`config.mk`:
```
export PLATFORM = ihp-sg13g2
export DESIGN_NAME = uart_tx_flat
export DESIGN_NICKNAME = d
export VERILOG_FILES = /design/src/rtl/uart_tx_if.sv /design/src/rtl/uart_tx.sv /design/src/flat_wrapper.sv
export SDC_FILE = /design/constraint.sdc
export NUM_CORES = 1
export LEC_CHECK = 0
export BUFFER_PORTS_ARGS = -buffer_cell sg13g2_buf_4
export CAP_MARGIN = 20
export CORE_MARGIN = 24
export CORE_UTILIZATION = 30
export CTS_BUF_LIST = sg13g2_buf_4
export CTS_CLUSTER_DIAMETER = 200
export DETAILED_ROUTE_END_ITERATION = 10
export HOLD_SLACK_MARGIN = 0.02
export PLACE_DENSITY_LB_ADDON = 0.05
export SYNTH_ARGS = -nofsm -noshare
export SYNTH_HDL_FRONTEND = slang
export SYNTH_SLANG_ARGS = --single-unit
```
`constraint.sdc`:
```
create_clock -name clk -period 2.7 [get_ports clk]
set_input_delay 0 -clock clk [delete_from_list [all_inputs] [get_ports clk]]
set_output_delay 0 -clock clk [all_outputs]
set_load 0.01 [all_outputs]
```
`src/rtl/uart_tx_if.sv`:
```
// Host/peer-facing signal bundle for the UART transmitter.
// The master side is the host logic plus the peer's flow control;
// the slave side is the transmitter itself.
interface uart_tx_if;
   logic [7:0] txdata;
   logic       tx_valid;
   logic       tx_ready;
   logic       cts;
   logic       txd;
   logic       busy;

   modport master (
      output txdata, tx_valid, cts,
      input  tx_ready, txd, busy
   );

   modport slave (
      input  txdata, tx_valid, cts,
      output tx_ready, txd, busy
   );
endinterface

```
`src/rtl/uart_tx.sv`:
```
// 8-bit asynchronous serial transmitter: start bit, 8 data bits LSB first,
// optional even/odd parity, 1 or 2 stop bits. Each bit lasts BIT_CLK clocks.
//
// state  | meaning
// IDLE   | line high, waiting for a byte while cts = 1
// START  | start bit (0) on the line
// DATA   | data bits, LSB first, indexed by bit_idx
// PARITY | parity bit (only when parity is enabled)
// STOP   | stop bit(s), high; stop_cnt selects first/second stop bit
module uart_tx #(
   parameter int BIT_CLK   = 87,
   parameter int PARITY    = 0,
   parameter int STOP_BITS = 1
) (
   input  logic      clk,
   input  logic      reset,
   uart_tx_if.slave  bus
);
   localparam int CW = (BIT_CLK > 1) ? $clog2(BIT_CLK) : 1;
   localparam logic [CW-1:0] CNT_LAST = CW'(BIT_CLK - 1);
   localparam logic PAR_EN  = (PARITY == 1) || (PARITY == 2);
   localparam logic PAR_ODD = (PARITY == 2);
   localparam logic TWO_STOP = (STOP_BITS == 2);

   typedef enum logic [2:0] {
      IDLE   = 3'd0,
      START  = 3'd1,
      DATA   = 3'd2,
      PARITY_S = 3'd3,
      STOP   = 3'd4
   } state_t;

   state_t        state, state_n;
   logic [CW-1:0] bit_cnt, bit_cnt_n;
   logic [2:0]    bit_idx, bit_idx_n;
   logic          stop_cnt, stop_cnt_n;
   logic [7:0]    shreg, shreg_n;
   logic          par_bit, par_bit_n;
   logic          txd_q, txd_n;
   logic          last_cnt;
   logic          accept;

   assign last_cnt     = (bit_cnt == CNT_LAST);
   assign bus.tx_ready = (state == IDLE) && bus.cts && reset;
   assign accept       = bus.tx_valid && bus.tx_ready;
   assign bus.busy     = (state != IDLE);
   assign bus.txd      = txd_q;

   // State, counters, shift register and the registered serial line.
   always_ff @(posedge clk) begin
      if (!reset) begin
         state    <= IDLE;
         bit_cnt  <= '0;
         bit_idx  <= '0;
         stop_cnt <= 1'b0;
         shreg    <= '0;
         par_bit  <= 1'b0;
         txd_q    <= 1'b1;
      end else begin
         state    <= state_n;
         bit_cnt  <= bit_cnt_n;
         bit_idx  <= bit_idx_n;
         stop_cnt <= stop_cnt_n;
         shreg    <= shreg_n;
         par_bit  <= par_bit_n;
         txd_q    <= txd_n;
      end
   end

   // Next-state, bit timing and next line value (derived from the next state
   // so txd comes straight out of a flop).
   always_comb begin
      state_n    = state;
      bit_cnt_n  = last_cnt ? '0 : bit_cnt + CW'(1);
      bit_idx_n  = bit_idx;
      stop_cnt_n = stop_cnt;
      shreg_n    = shreg;
      par_bit_n  = par_bit;
      txd_n      = 1'b1;

      case (state)
         IDLE: begin
            bit_cnt_n = '0;
            if (accept) begin
               state_n   = START;
               shreg_n   = bus.txdata;
               par_bit_n = (^bus.txdata) ^ PAR_ODD;
            end
         end
         START: begin
            if (last_cnt) begin
               state_n   = DATA;
               bit_idx_n = '0;
            end
         end
         DATA: begin
            if (last_cnt) begin
               bit_idx_n = bit_idx + 3'd1;
               if (bit_idx == 3'd7) begin
                  state_n    = PAR_EN ? PARITY_S : STOP;
                  stop_cnt_n = 1'b0;
               end
            end
         end
         PARITY_S: begin
            if (last_cnt) begin
               state_n    = STOP;
               stop_cnt_n = 1'b0;
            end
         end
         STOP: begin
            if (last_cnt) begin
               if (TWO_STOP && !stop_cnt) stop_cnt_n = 1'b1;
               else                       state_n    = IDLE;
            end
         end
         default: state_n = IDLE;
      endcase

      case (state_n)
         START:    txd_n = 1'b0;
         DATA:     txd_n = shreg_n[bit_idx_n];
         PARITY_S: txd_n = par_bit_n;
         default:  txd_n = 1'b1;
      endcase
   end
endmodule

```
`src/flat_wrapper.sv`:
```
// flat-port wrapper written by rule: the top's interface ports become plain ports
module uart_tx_flat 
#(
   parameter int BIT_CLK   = 87,
   parameter int PARITY    = 0,
   parameter int STOP_BITS = 1
)
  (clk, reset, bus_txdata, bus_tx_valid, bus_cts, bus_tx_ready, bus_txd, bus_busy);
  uart_tx_if bus_i ();
  input  logic clk;
  input  logic reset;
  input wire logic [$bits(bus_i.txdata)-1:0] bus_txdata;
  input wire logic [$bits(bus_i.tx_valid)-1:0] bus_tx_valid;
  input wire logic [$bits(bus_i.cts)-1:0] bus_cts;
  output wire logic [$bits(bus_i.tx_ready)-1:0] bus_tx_ready;
  output wire logic [$bits(bus_i.txd)-1:0] bus_txd;
  output wire logic [$bits(bus_i.busy)-1:0] bus_busy;
  assign bus_i.txdata = bus_txdata;
  assign bus_i.tx_valid = bus_tx_valid;
  assign bus_i.cts = bus_cts;
  assign bus_tx_ready = bus_i.tx_ready;
  assign bus_txd = bus_i.txd;
  assign bus_busy = bus_i.busy;
  uart_tx #(.BIT_CLK(BIT_CLK), .PARITY(PARITY), .STOP_BITS(STOP_BITS)) u_core (.clk(clk), .reset(reset), .bus(bus_i));
endmodule
```
==> impl_metrics.env, run 1 <==
export IMPL_run_status="complete, no violations"
export IMPL_ant_nets=0
export IMPL_totalWireLength_um=5114
export IMPL_crit_type="reg2reg"
export IMPL_final_area_um2=3246
export IMPL_syn_area_per_cell_um2=15.65
export IMPL_finalHoldViolCount=0
export IMPL_ctsResizeCount=0
export IMPL_drc=0
export IMPL_syn_area_um2=2771
export IMPL_crit_arrival_ps=1610
export IMPL_drive_gt1_share_pct=13.72
export IMPL_layout_setup_ws_ps=1164
export IMPL_synth_seq_cells=23
export IMPL_min_path_type="in2reg"
export IMPL_numCtsBuffers=5
export IMPL_setup_viol=0
export IMPL_slowest_stage="nand4_1"
export IMPL_powerDensity_nw_per_um2=212.1
export IMPL_p_total_uw=688.5
export IMPL_period_needed_ps=1536
export IMPL_yosysTopAreaCell="dfrbpq_1"
export IMPL_grt_first_pass_wirelength_um=8287
export IMPL_synth_most_common_cell="nand2_1"
export IMPL_synth_common_cells="nand2_1 (26), dfrbpq_1 (23), a21oi_1 (16)"
export IMPL_cp_common_cell="o21ai_1"
export IMPL_grt_max_degree=9
export IMPL_die_h_um=144.1
export IMPL_cap_violations=0
export IMPL_crit_chain="nor3_2, nand4_1, buf_1, nand2_1, a221oi_1, or3_1, o21ai_1, o21ai_1"
export IMPL_area_growth_pct=17.16
export IMPL_peakVddDrop_mv=1.978
export IMPL_wl_per_cell_um=22.63
export IMPL_grt_ovfl_total=0
export IMPL_cts_clk_slew_worst_paths_ps=50
export IMPL_grt_setup_unrepaired="false"
export IMPL_fill_cells=570
export IMPL_worstSetupStartpointType="flop"
export IMPL_setup_tns_ps=0
export IMPL_nWellTaps=0
export IMPL_grt_pass1_vias=1366
export IMPL_drt_iter0_drc=27
export IMPL_hpwl_um=4148
export IMPL_yosysTopAreaCellShare_pct=40.67
export IMPL_tritoncts="done"
export IMPL_die_area_um2=20760
export IMPL_nets=239
export IMPL_relSlewSlack_pct=87.11
export IMPL_seq_area_frac_synth_pct=40.67
export IMPL_skew_ps=6.080
export IMPL_critPathCaptureType="flop"
export IMPL_critPathBufInv=1
export IMPL_via_count=1317
export IMPL_post_route_period_util_pct=56.88
export IMPL_gp_congestion=0.4730
export IMPL_slew_viol_final=0
export IMPL_io_buffers=14
export IMPL_synthCells=177
export IMPL_cts_sinks=23
export IMPL_crit_fanout=8
export IMPL_dp_slack_ps=1169
export IMPL_diodes=0
export IMPL_start_util_pct=31.81
export IMPL_core_um2=8709
export IMPL_drv_fanout=0
export IMPL_io_pins=15
export IMPL_critPathTopFamily="simple AND/OR/NAND/NOR gates"
export IMPL_critPathMaxStageDelay_ps=340
export IMPL_placementRows=24
export IMPL_htreeDepth=2
export IMPL_tightest_slew_ps=323.2
export IMPL_grt_util_all_layers_pct=3.455
export IMPL_synth_cell_types=36
export IMPL_power_leakage_nw=351.6
export IMPL_placed_cell_area_um2=3037
export IMPL_yosysWarnings=1
export IMPL_worstPathRequired_ps=2770
export IMPL_clock_latency_ps=200
export IMPL_cts_buffer_depth=2
export IMPL_max_freq_mhz=651.2
export IMPL_die_width_um=144.1
export IMPL_ys_top_cells_by_area="dfrbpq_1 (41%), nand2_1 (6.8%), a21oi_1 (5.2%), xnor2_1 (4.7%), buf_8 (4.3%)"
export IMPL_multi_input_area_um2=1421
export IMPL_routed_via_density=5.827
export IMPL_drtPass1Iterations=4
export IMPL_clockRootBuffer="buf_4"
export IMPL_seqCellArea_um2=1127
export IMPL_synth_ff_type="dfrbpq_1"
export IMPL_antenna_found_initial=0
## report_power, final
group	switching, mW	internal, mW	total (mW)
Clock	0.0810	0.0696	0.151
Sequential	0.00263	0.468	0.471
Combinational	0.0329	0.0340	0.0669
## registers in the layout (all words and copies together), names as in the netlist
register / count
u_core.par_bit: 1
u_core.bit_idx: 3
u_core.bit_cnt: 7
u_core.state: 3
u_core.shreg: 8
u_core.bus.txd: 1
## worst register-to-register path: stages, from the launching register on
cell	delay (ps)
dfrbpq_1	220
nor3_2	170
nand4_1	340
buf_1	240
nand2_1	100
a221oi_1	80
or3_1	150
o21ai_1	50
o21ai_1	80
## kinds of logic after synthesis
| kind of cell | Yosys count | share of synthesized area, % |
|---|---|---|
| simple gates | 77 | 26.07 |
| mux | 4 | 4.191 |
| xor+xnor | 12 | 6.287 |
| other cells | 1 | 0.2620 |
| compound gates | 40 | 14.73 |
| buf+inv | 20 | 7.793 |
| flops | 23 | 40.67 |
## cell type report
| cell class | count | share of cell area [%] |
|---|---|---|
| multi-input cells | 133 | 43.77 |
| flip-flops and latches | 23 | 34.71 |
| repair buffers | 31 | 12.30 |
| tie cells | 23 | 5.143 |
| clock buffers | 5 | 2.236 |
| inverters | 10 | 1.677 |
| clock inverters | 1 | 0.1677 |
## per-layer routing
layer / wire length [um] / global-route usage (%) / vias to the layer above
Metal2: 2467 / 7.476 / 595
Metal1: - / - / 708
Metal3: 2575 / 6.418 / 14
Metal4: 70 / 0 / 0
Metal5: 0 / 0 / -
## worst paths after layout
path	start	to	slack (ps)	depth (start not counted)
worst max-delay path	u_core.state[1]$_SDFF_PN0_	u_core.bus.txd$_SDFF_PN1_	1160	8
worst max register to register	u_core.state[1]$_SDFF_PN0_	u_core.bus.txd$_SDFF_PN1_	1160	8
worst min-delay path	bus_txdata[0]	u_core.shreg[0]$_SDFF_PN0_	30	3
worst min register to register	u_core.shreg[2]$_SDFF_PN0_	u_core.shreg[2]$_SDFF_PN0_	300	2
## through the flow
step	utilization, %	hold slack, ps	instances
global route	37.27	34.55	226
global placement	34.88	180.0	212
finish	37.27	30.66	226
floorplan	-	79.93	199
detailed placement	34.88	183.4	212
CTS	37.27	32.44	226
## placed cells by master, fill, tap and decap left out, drive strengths merged, types with 4 or more instances in the layout
master / synthesis / routed
a21oi: 17 / 17
a221oi: 4 / 4
a22oi: 4 / 4
and2: 4 / 4
buf: 10 / 28
dfrbpq: 23 / 23
dlygate4sd3: 0 / 8
inv: 10 / 11
nand2: 27 / 27
nand2b: 6 / 6
nand3: 6 / 6
nor2: 14 / 14
nor3: 5 / 5
o21ai: 12 / 12
tiehi: 1 / 23
xnor2: 9 / 9
## repair_timing
action,CTS,global route
hold buffers,8,0
setup buffers,0,0
hold endpoints to repair,9,0
Note: power is estimated with default switching activity, not from simulation.
==> run 2: changes to the inputs <==
==> constraint.sdc (replaced) <==
create_clock -name clk -period 1.24 [get_ports clk]
set_input_delay 0 -clock clk [delete_from_list [all_inputs] [get_ports clk]]
set_output_delay 0 -clock clk [all_outputs]
set_load 0.01 [all_outputs]
==> impl_metrics.env, run 2 (same netlist as run 1, synthesis figures left out) <==
export IMPL_run_status="complete, but fails checks"
export IMPL_violations="negative setup slack"
export IMPL_seqCellArea_um2=1127
export IMPL_mostFrequentLayoutCell="buf_1"
export IMPL_final_cell_mix="buf_1 (38), nand2_1 (25), dfrbpq_1 (23), tiehi (23), buf_4 (21)"
export IMPL_io_buffers=14
export IMPL_die_area_um2=20760
export IMPL_antenna_found_initial=0
export IMPL_relSlewSlack_pct=92.46
export IMPL_power_leakage_nw=337.7
export IMPL_cts_clk_slew_worst_paths_ps=50
export IMPL_slew_viol_final=0
export IMPL_io_pins=15
export IMPL_grt_pass1_vias=1506
export IMPL_clockRootBuffer="buf_4"
export IMPL_grt_util_all_layers_pct=3.549
export IMPL_drive_gt1_share_pct=14.29
export IMPL_grt_setup_unrepaired="true"
export IMPL_setup_viol=1
export IMPL_post_route_period_util_pct=108.1
export IMPL_critPathCaptureType="flop"
export IMPL_max_freq_mhz=746.1
export IMPL_largest_reg_flops=8
export IMPL_drt_iter0_drc=73
export IMPL_drc=0
export IMPL_numCtsBuffers=5
export IMPL_layout_setup_ws_ps=-100.3
export IMPL_routed_via_density=5.521
export IMPL_dr_wl_metal4_um=104
export IMPL_reg2reg_slack_ps=-100
export IMPL_worstSetupStartpointType="flop"
export IMPL_grt_max_degree=9
export IMPL_fill_cells=562
export IMPL_placementRows=24
export IMPL_cts_buffer_depth=2
export IMPL_clock_latency_ps=190
export IMPL_grt_first_pass_wirelength_um=8640
export IMPL_utilization_pct=40.35
export IMPL_area_growth_pct=26.85
export IMPL_setup_tns_ps=-100.3
export IMPL_gp_congestion=0.4697
export IMPL_finalHoldViolCount=0
export IMPL_worstPathRequired_ps=1300
export IMPL_wl_per_cell_um=20.38
export IMPL_nWellTaps=0
export IMPL_tightest_slew_ps=189.1
export IMPL_skew_ps=5.333
export IMPL_multi_input_area_um2=1424
export IMPL_period_needed_ps=1340
export IMPL_crit_type="reg2reg"
export IMPL_crit_arrival_ps=1400
export IMPL_reg_top3="u_core.shreg: 8 flops, u_core.bit_cnt: 7 flops"
export IMPL_powerDensity_nw_per_um2=424.5
export IMPL_diodes=0
export IMPL_crit_fanout=8
export IMPL_core_um2=8709
export IMPL_tritoncts="done"
export IMPL_wirelength_metal2_um=2535
export IMPL_totalWireLength_um=5278
export IMPL_cts_sinks=23
export IMPL_die_h_um=144.1
export IMPL_htreeDepth=2
export IMPL_dp_slack_ps=-168.8
export IMPL_grt_ovfl_total=0
export IMPL_start_util_pct=31.81
export IMPL_cap_violations=0
export IMPL_nets=272
export IMPL_via_count=1430
export IMPL_drv_fanout=0
export IMPL_drtPass1Iterations=4
export IMPL_route_metal3_wl_um=2637
export IMPL_die_width_um=144.1
export IMPL_top_register="u_core.shreg"
export IMPL_hpwl_um=4312
export IMPL_ant_nets=0
export IMPL_peakVddDrop_mv=5.581
export IMPL_min_path_type="in2reg"
-- run 2: area by class of cell --
cell class / count / area share, %
tie: 23 / 4.750
timing repair buffer: 64 / 18.90
sequential: 23 / 32.06
clock inverter: 1 / 0.1549
clock buffer: 5 / 2.065
inverter: 10 / 1.549
multi-input combinational: 133 / 40.53
-- run 2: report_power, final --
part           internal, mW  switching, mW  total [mW]
logic                0.0795         0.0744       0.154
clock network         0.151          0.161       0.313
registers              1.02        0.00537        1.03
-- run 2: final timing paths --
| kind | depth (start not counted) | end | from |
|---|---|---|---|
| min reg2reg | 2 | u_core.shreg[1]$_SDFF_PN0_ | u_core.shreg[1]$_SDFF_PN0_ |
| max | 8 | u_core.bus.txd$_SDFF_PN1_ | u_core.bit_cnt[5]$_SDFF_PP0_ |
| min | 4 | u_core.shreg[4]$_SDFF_PN0_ | bus_txdata[4] |
| max reg2reg | 8 | u_core.bus.txd$_SDFF_PN1_ | u_core.bit_cnt[5]$_SDFF_PP0_ |
-- run 2: critical path: stages (launching register included) --
cell and delay [ps]:
dfrbpq_1 180, nand3b_1 160, nor4_2 180, buf_8 140
mux2_2 180, a221oi_1 100, or3_1 110, o21ai_1 50
o21ai_1 110
-- run 2: routing by layer --
metal | up-vias | track usage, % | part of all wire (%)
Metal4 | 2 | 0 | 2.0
Metal5 | - | 0 | 0.038
Metal1 | 773 | - | -
Metal2 | 634 | 7.476 | 48
Metal3 | 21 | 6.750 | 50
-- run 2: metrics by stage --
| step | instances | hold WS, ps | power, mW | area (um2) |
|---|---|---|---|---|
| after floorplan | 199 | 79.93 | 1.122 | 2930 |
| after global placement | 243 | 179.9 | 1.179 | 3297 |
| after detailed placement | 243 | 180.7 | 1.178 | 3297 |
| after CTS | 258 | 78.08 | 1.515 | 3507 |
| after global routing | 259 | 90.63 | 1.559 | 3514 |
| final | 259 | 82.48 | 1.492 | 3514 |
-- run 2: what timing repair did --
item                                    in CTS  in global routing
gates resized for setup                      1                  0
setup buffers                                2                  1
endpoints found under the setup margin       1                  4
pin swaps                                    2                  3
hold buffers                                 7                  0
endpoints found under the hold margin        7                  0
cloned                                       0                  0
==> run 3: changes to the inputs <==
--- a/config.mk
+++ b/config.mk
@@ -8,12 +8,13 @@
 export BUFFER_PORTS_ARGS = -buffer_cell sg13g2_buf_4
 export CAP_MARGIN = 20
 export CORE_MARGIN = 24
-export CORE_UTILIZATION = 30
+export CORE_UTILIZATION = 50
 export CTS_BUF_LIST = sg13g2_buf_4
 export CTS_CLUSTER_DIAMETER = 200
 export DETAILED_ROUTE_END_ITERATION = 10
 export HOLD_SLACK_MARGIN = 0.02
 export PLACE_DENSITY_LB_ADDON = 0.05
+export SKIP_LAST_GASP = 1
 export SYNTH_ARGS = -nofsm -noshare
 export SYNTH_HDL_FRONTEND = slang
 export SYNTH_SLANG_ARGS = --single-unit
==> constraint.sdc (replaced) <==
create_clock -name clk -period 1.2 [get_ports clk]
set_input_delay 0 -clock clk [delete_from_list [all_inputs] [get_ports clk]]
set_output_delay 0 -clock clk [all_outputs]
set_load 0.01 [all_outputs]
==> impl_metrics.env, run 3 (same netlist as run 1, synthesis figures left out) <==
export IMPL_timing_rr_end="u_core.bus.txd$_SDFF_PN1_"
export IMPL_placementRows=19
export IMPL_drt_iter0_drc=79
export IMPL_hpwl_um=4110
export IMPL_finalHoldViolCount=0
export IMPL_totalWireLength_um=5267
export IMPL_mostFrequentLayoutCell="buf_1"
export IMPL_min_from="bus_txdata[4]"
export IMPL_min_path_type="in2reg"
export IMPL_area_growth_pct=28.29
export IMPL_post_route_period_util_pct=116.4
export IMPL_min_to="u_core.shreg[4]$_SDFF_PN0_"
export IMPL_max_freq_mhz=715.8
export IMPL_rr_worst_depth=8
export IMPL_diodes=0
export IMPL_drive_gt1_share_pct=15.04
export IMPL_io_pins=15
export IMPL_grt_ovfl_total=0
export IMPL_largest_reg_flops=8
export IMPL_run_status="complete, but fails checks"
export IMPL_cts_buffer_depth=2
export IMPL_grt_pass1_vias=1527
export IMPL_worstSetupStartpointType="flop"
export IMPL_skew_ps=3.576
export IMPL_wl_per_cell_um=19.80
export IMPL_powerDensity_nw_per_um2=433.6
export IMPL_crit_arrival_ps=1460
export IMPL_wirelength_metal2_um=2745
export IMPL_critPathCaptureType="flop"
export IMPL_grt_setup_unrepaired="true"
export IMPL_setup_tns_ps=-340.6
export IMPL_worstPathRequired_ps=1270
export IMPL_cts_sinks=23
export IMPL_dr_wl_metal4_um=268
export IMPL_gp_congestion=0.4965
export IMPL_layout_setup_ws_ps=-197.0
export IMPL_htreeDepth=2
export IMPL_dr_max_layer_used="Metal4"
export IMPL_grt_util_all_layers_pct=4.964
export IMPL_relSlewSlack_pct=92.39
export IMPL_power_leakage_nw=128.6
export IMPL_tritoncts="done"
export IMPL_top_register="u_core.shreg"
export IMPL_drtPass1Iterations=4
export IMPL_r2r_start="u_core.bit_cnt[5]$_SDFF_PP0_"
export IMPL_finalNonFillerCells=266
export IMPL_dp_slack_ps=-165.2
export IMPL_cap_violations=0
export IMPL_final_cell_mix="buf_1 (46), nand2_1 (24), tiehi (23)"
export IMPL_route_metal3_wl_um=2253
export IMPL_reg2reg_slack_ps=-200
export IMPL_drc=0
export IMPL_peakVddDrop_mv=14.13
export IMPL_crit_type="reg2reg"
export IMPL_core_um2=5343
export IMPL_final_area_um2=3554
export IMPL_drv_fanout=0
export IMPL_die_h_um=122.4
export IMPL_period_needed_ps=1397
export IMPL_violations="negative setup slack"
export IMPL_ant_nets=0
export IMPL_setup_viol=3
export IMPL_clockRootBuffer="buf_4"
export IMPL_fill_cells=283
export IMPL_seqCellArea_um2=1129
export IMPL_crit_fanout=8
export IMPL_grt_max_degree=9
export IMPL_die_area_um2=14990
export IMPL_routed_via_density=5.534
export IMPL_grt_first_pass_wirelength_um=8726
export IMPL_antenna_found_initial=0
export IMPL_die_width_um=122.4
export IMPL_placed_cell_area_um2=3291
export IMPL_multi_input_area_um2=1435
export IMPL_slew_viol_final=0
export IMPL_numCtsBuffers=5
export IMPL_placed_cells=245
export IMPL_nets=279
export IMPL_whs_ps=27.37
export IMPL_start_util_pct=51.85
export IMPL_tightest_slew_ps=190.9
export IMPL_reg_top3="u_core.shreg: 8 flops, u_core.bit_cnt: 7 flops"
export IMPL_holdPathStages=3
export IMPL_cts_clk_slew_worst_paths_ps=40
export IMPL_nWellTaps=0
export IMPL_via_count=1472
export IMPL_io_buffers=14
export IMPL_clock_latency_ps=190
run 3: worst max-delay path, stage by stage, from the launching register on:
cell,delay [ps]
dfrbpq_1,180
nand3b_1,170
nor4_2,200
buf_4,170
mux2_2,140
a22oi_1,60
a221oi_1,180
o21ai_1,80
o21ai_1,80
run 3: layout make-up:
cell class / instances / area share [%]
clock buffers: 5 / 2.042
clock inverters: 1 / 0.1531
inverters: 10 / 1.531
multi-input cells: 133 / 40.38
flip-flops and latches: 23 / 31.75
tie cells: 23 / 4.696
repair buffers: 71 / 19.45
run 3: per-layer routing:
layer | GRT usage, % | vias to the layer above
Metal1 | - | 791
Metal5 | 0 | -
Metal2 | 12.38 | 631
Metal4 | 0.2114 | 0
Metal3 | 7.817 | 50
run 3: report_power, final:
| part | internal, mW | switching [mW] |
|---|---|---|
| clock network | 0.156 | 0.170 |
| registers | 1.05 | 0.00600 |
| logic | 0.0796 | 0.0757 |
| total | 1.29 | 0.251 |
run 3: worst max path at each step:
stage                                       startpoint                         to  slack [ps]
final                     u_core.bit_cnt[5]$_SDFF_PP0_  u_core.bus.txd$_SDFF_PN1_        -200
after global routing      u_core.bit_cnt[2]$_SDFF_PP0_  u_core.bus.txd$_SDFF_PN1_        -310
after CTS                 u_core.bit_cnt[6]$_SDFF_PP0_  u_core.bus.txd$_SDFF_PN1_        -150
after detailed placement  u_core.bit_cnt[6]$_SDFF_PP0_  u_core.bus.txd$_SDFF_PN1_        -170
after global placement    u_core.bit_cnt[6]$_SDFF_PP0_  u_core.bus.txd$_SDFF_PN1_        -180
after floorplan           u_core.bit_cnt[5]$_SDFF_PP0_  u_core.bus.txd$_SDFF_PN1_         -90
run 3: per-stage QoR:
stage | power (mW) | utilization (%)
floorplan | 1.159 | -
global placement | 1.213 | 61.60
detailed placement | 1.214 | 61.60
CTS | 1.551 | 65.87
global route | 1.602 | 66.52
finish | 1.541 | 66.52
run 3: timing repair:
item | CTS | global route
endpoints found under the setup margin | 3 | 5
hold buffers | 6 | 0
hold endpoints to repair | 6 | 0
gates cloned | 0 | 0
resized for setup | 2 | 3
setup buffers | 6 | 4
pin swaps | 6 | 7
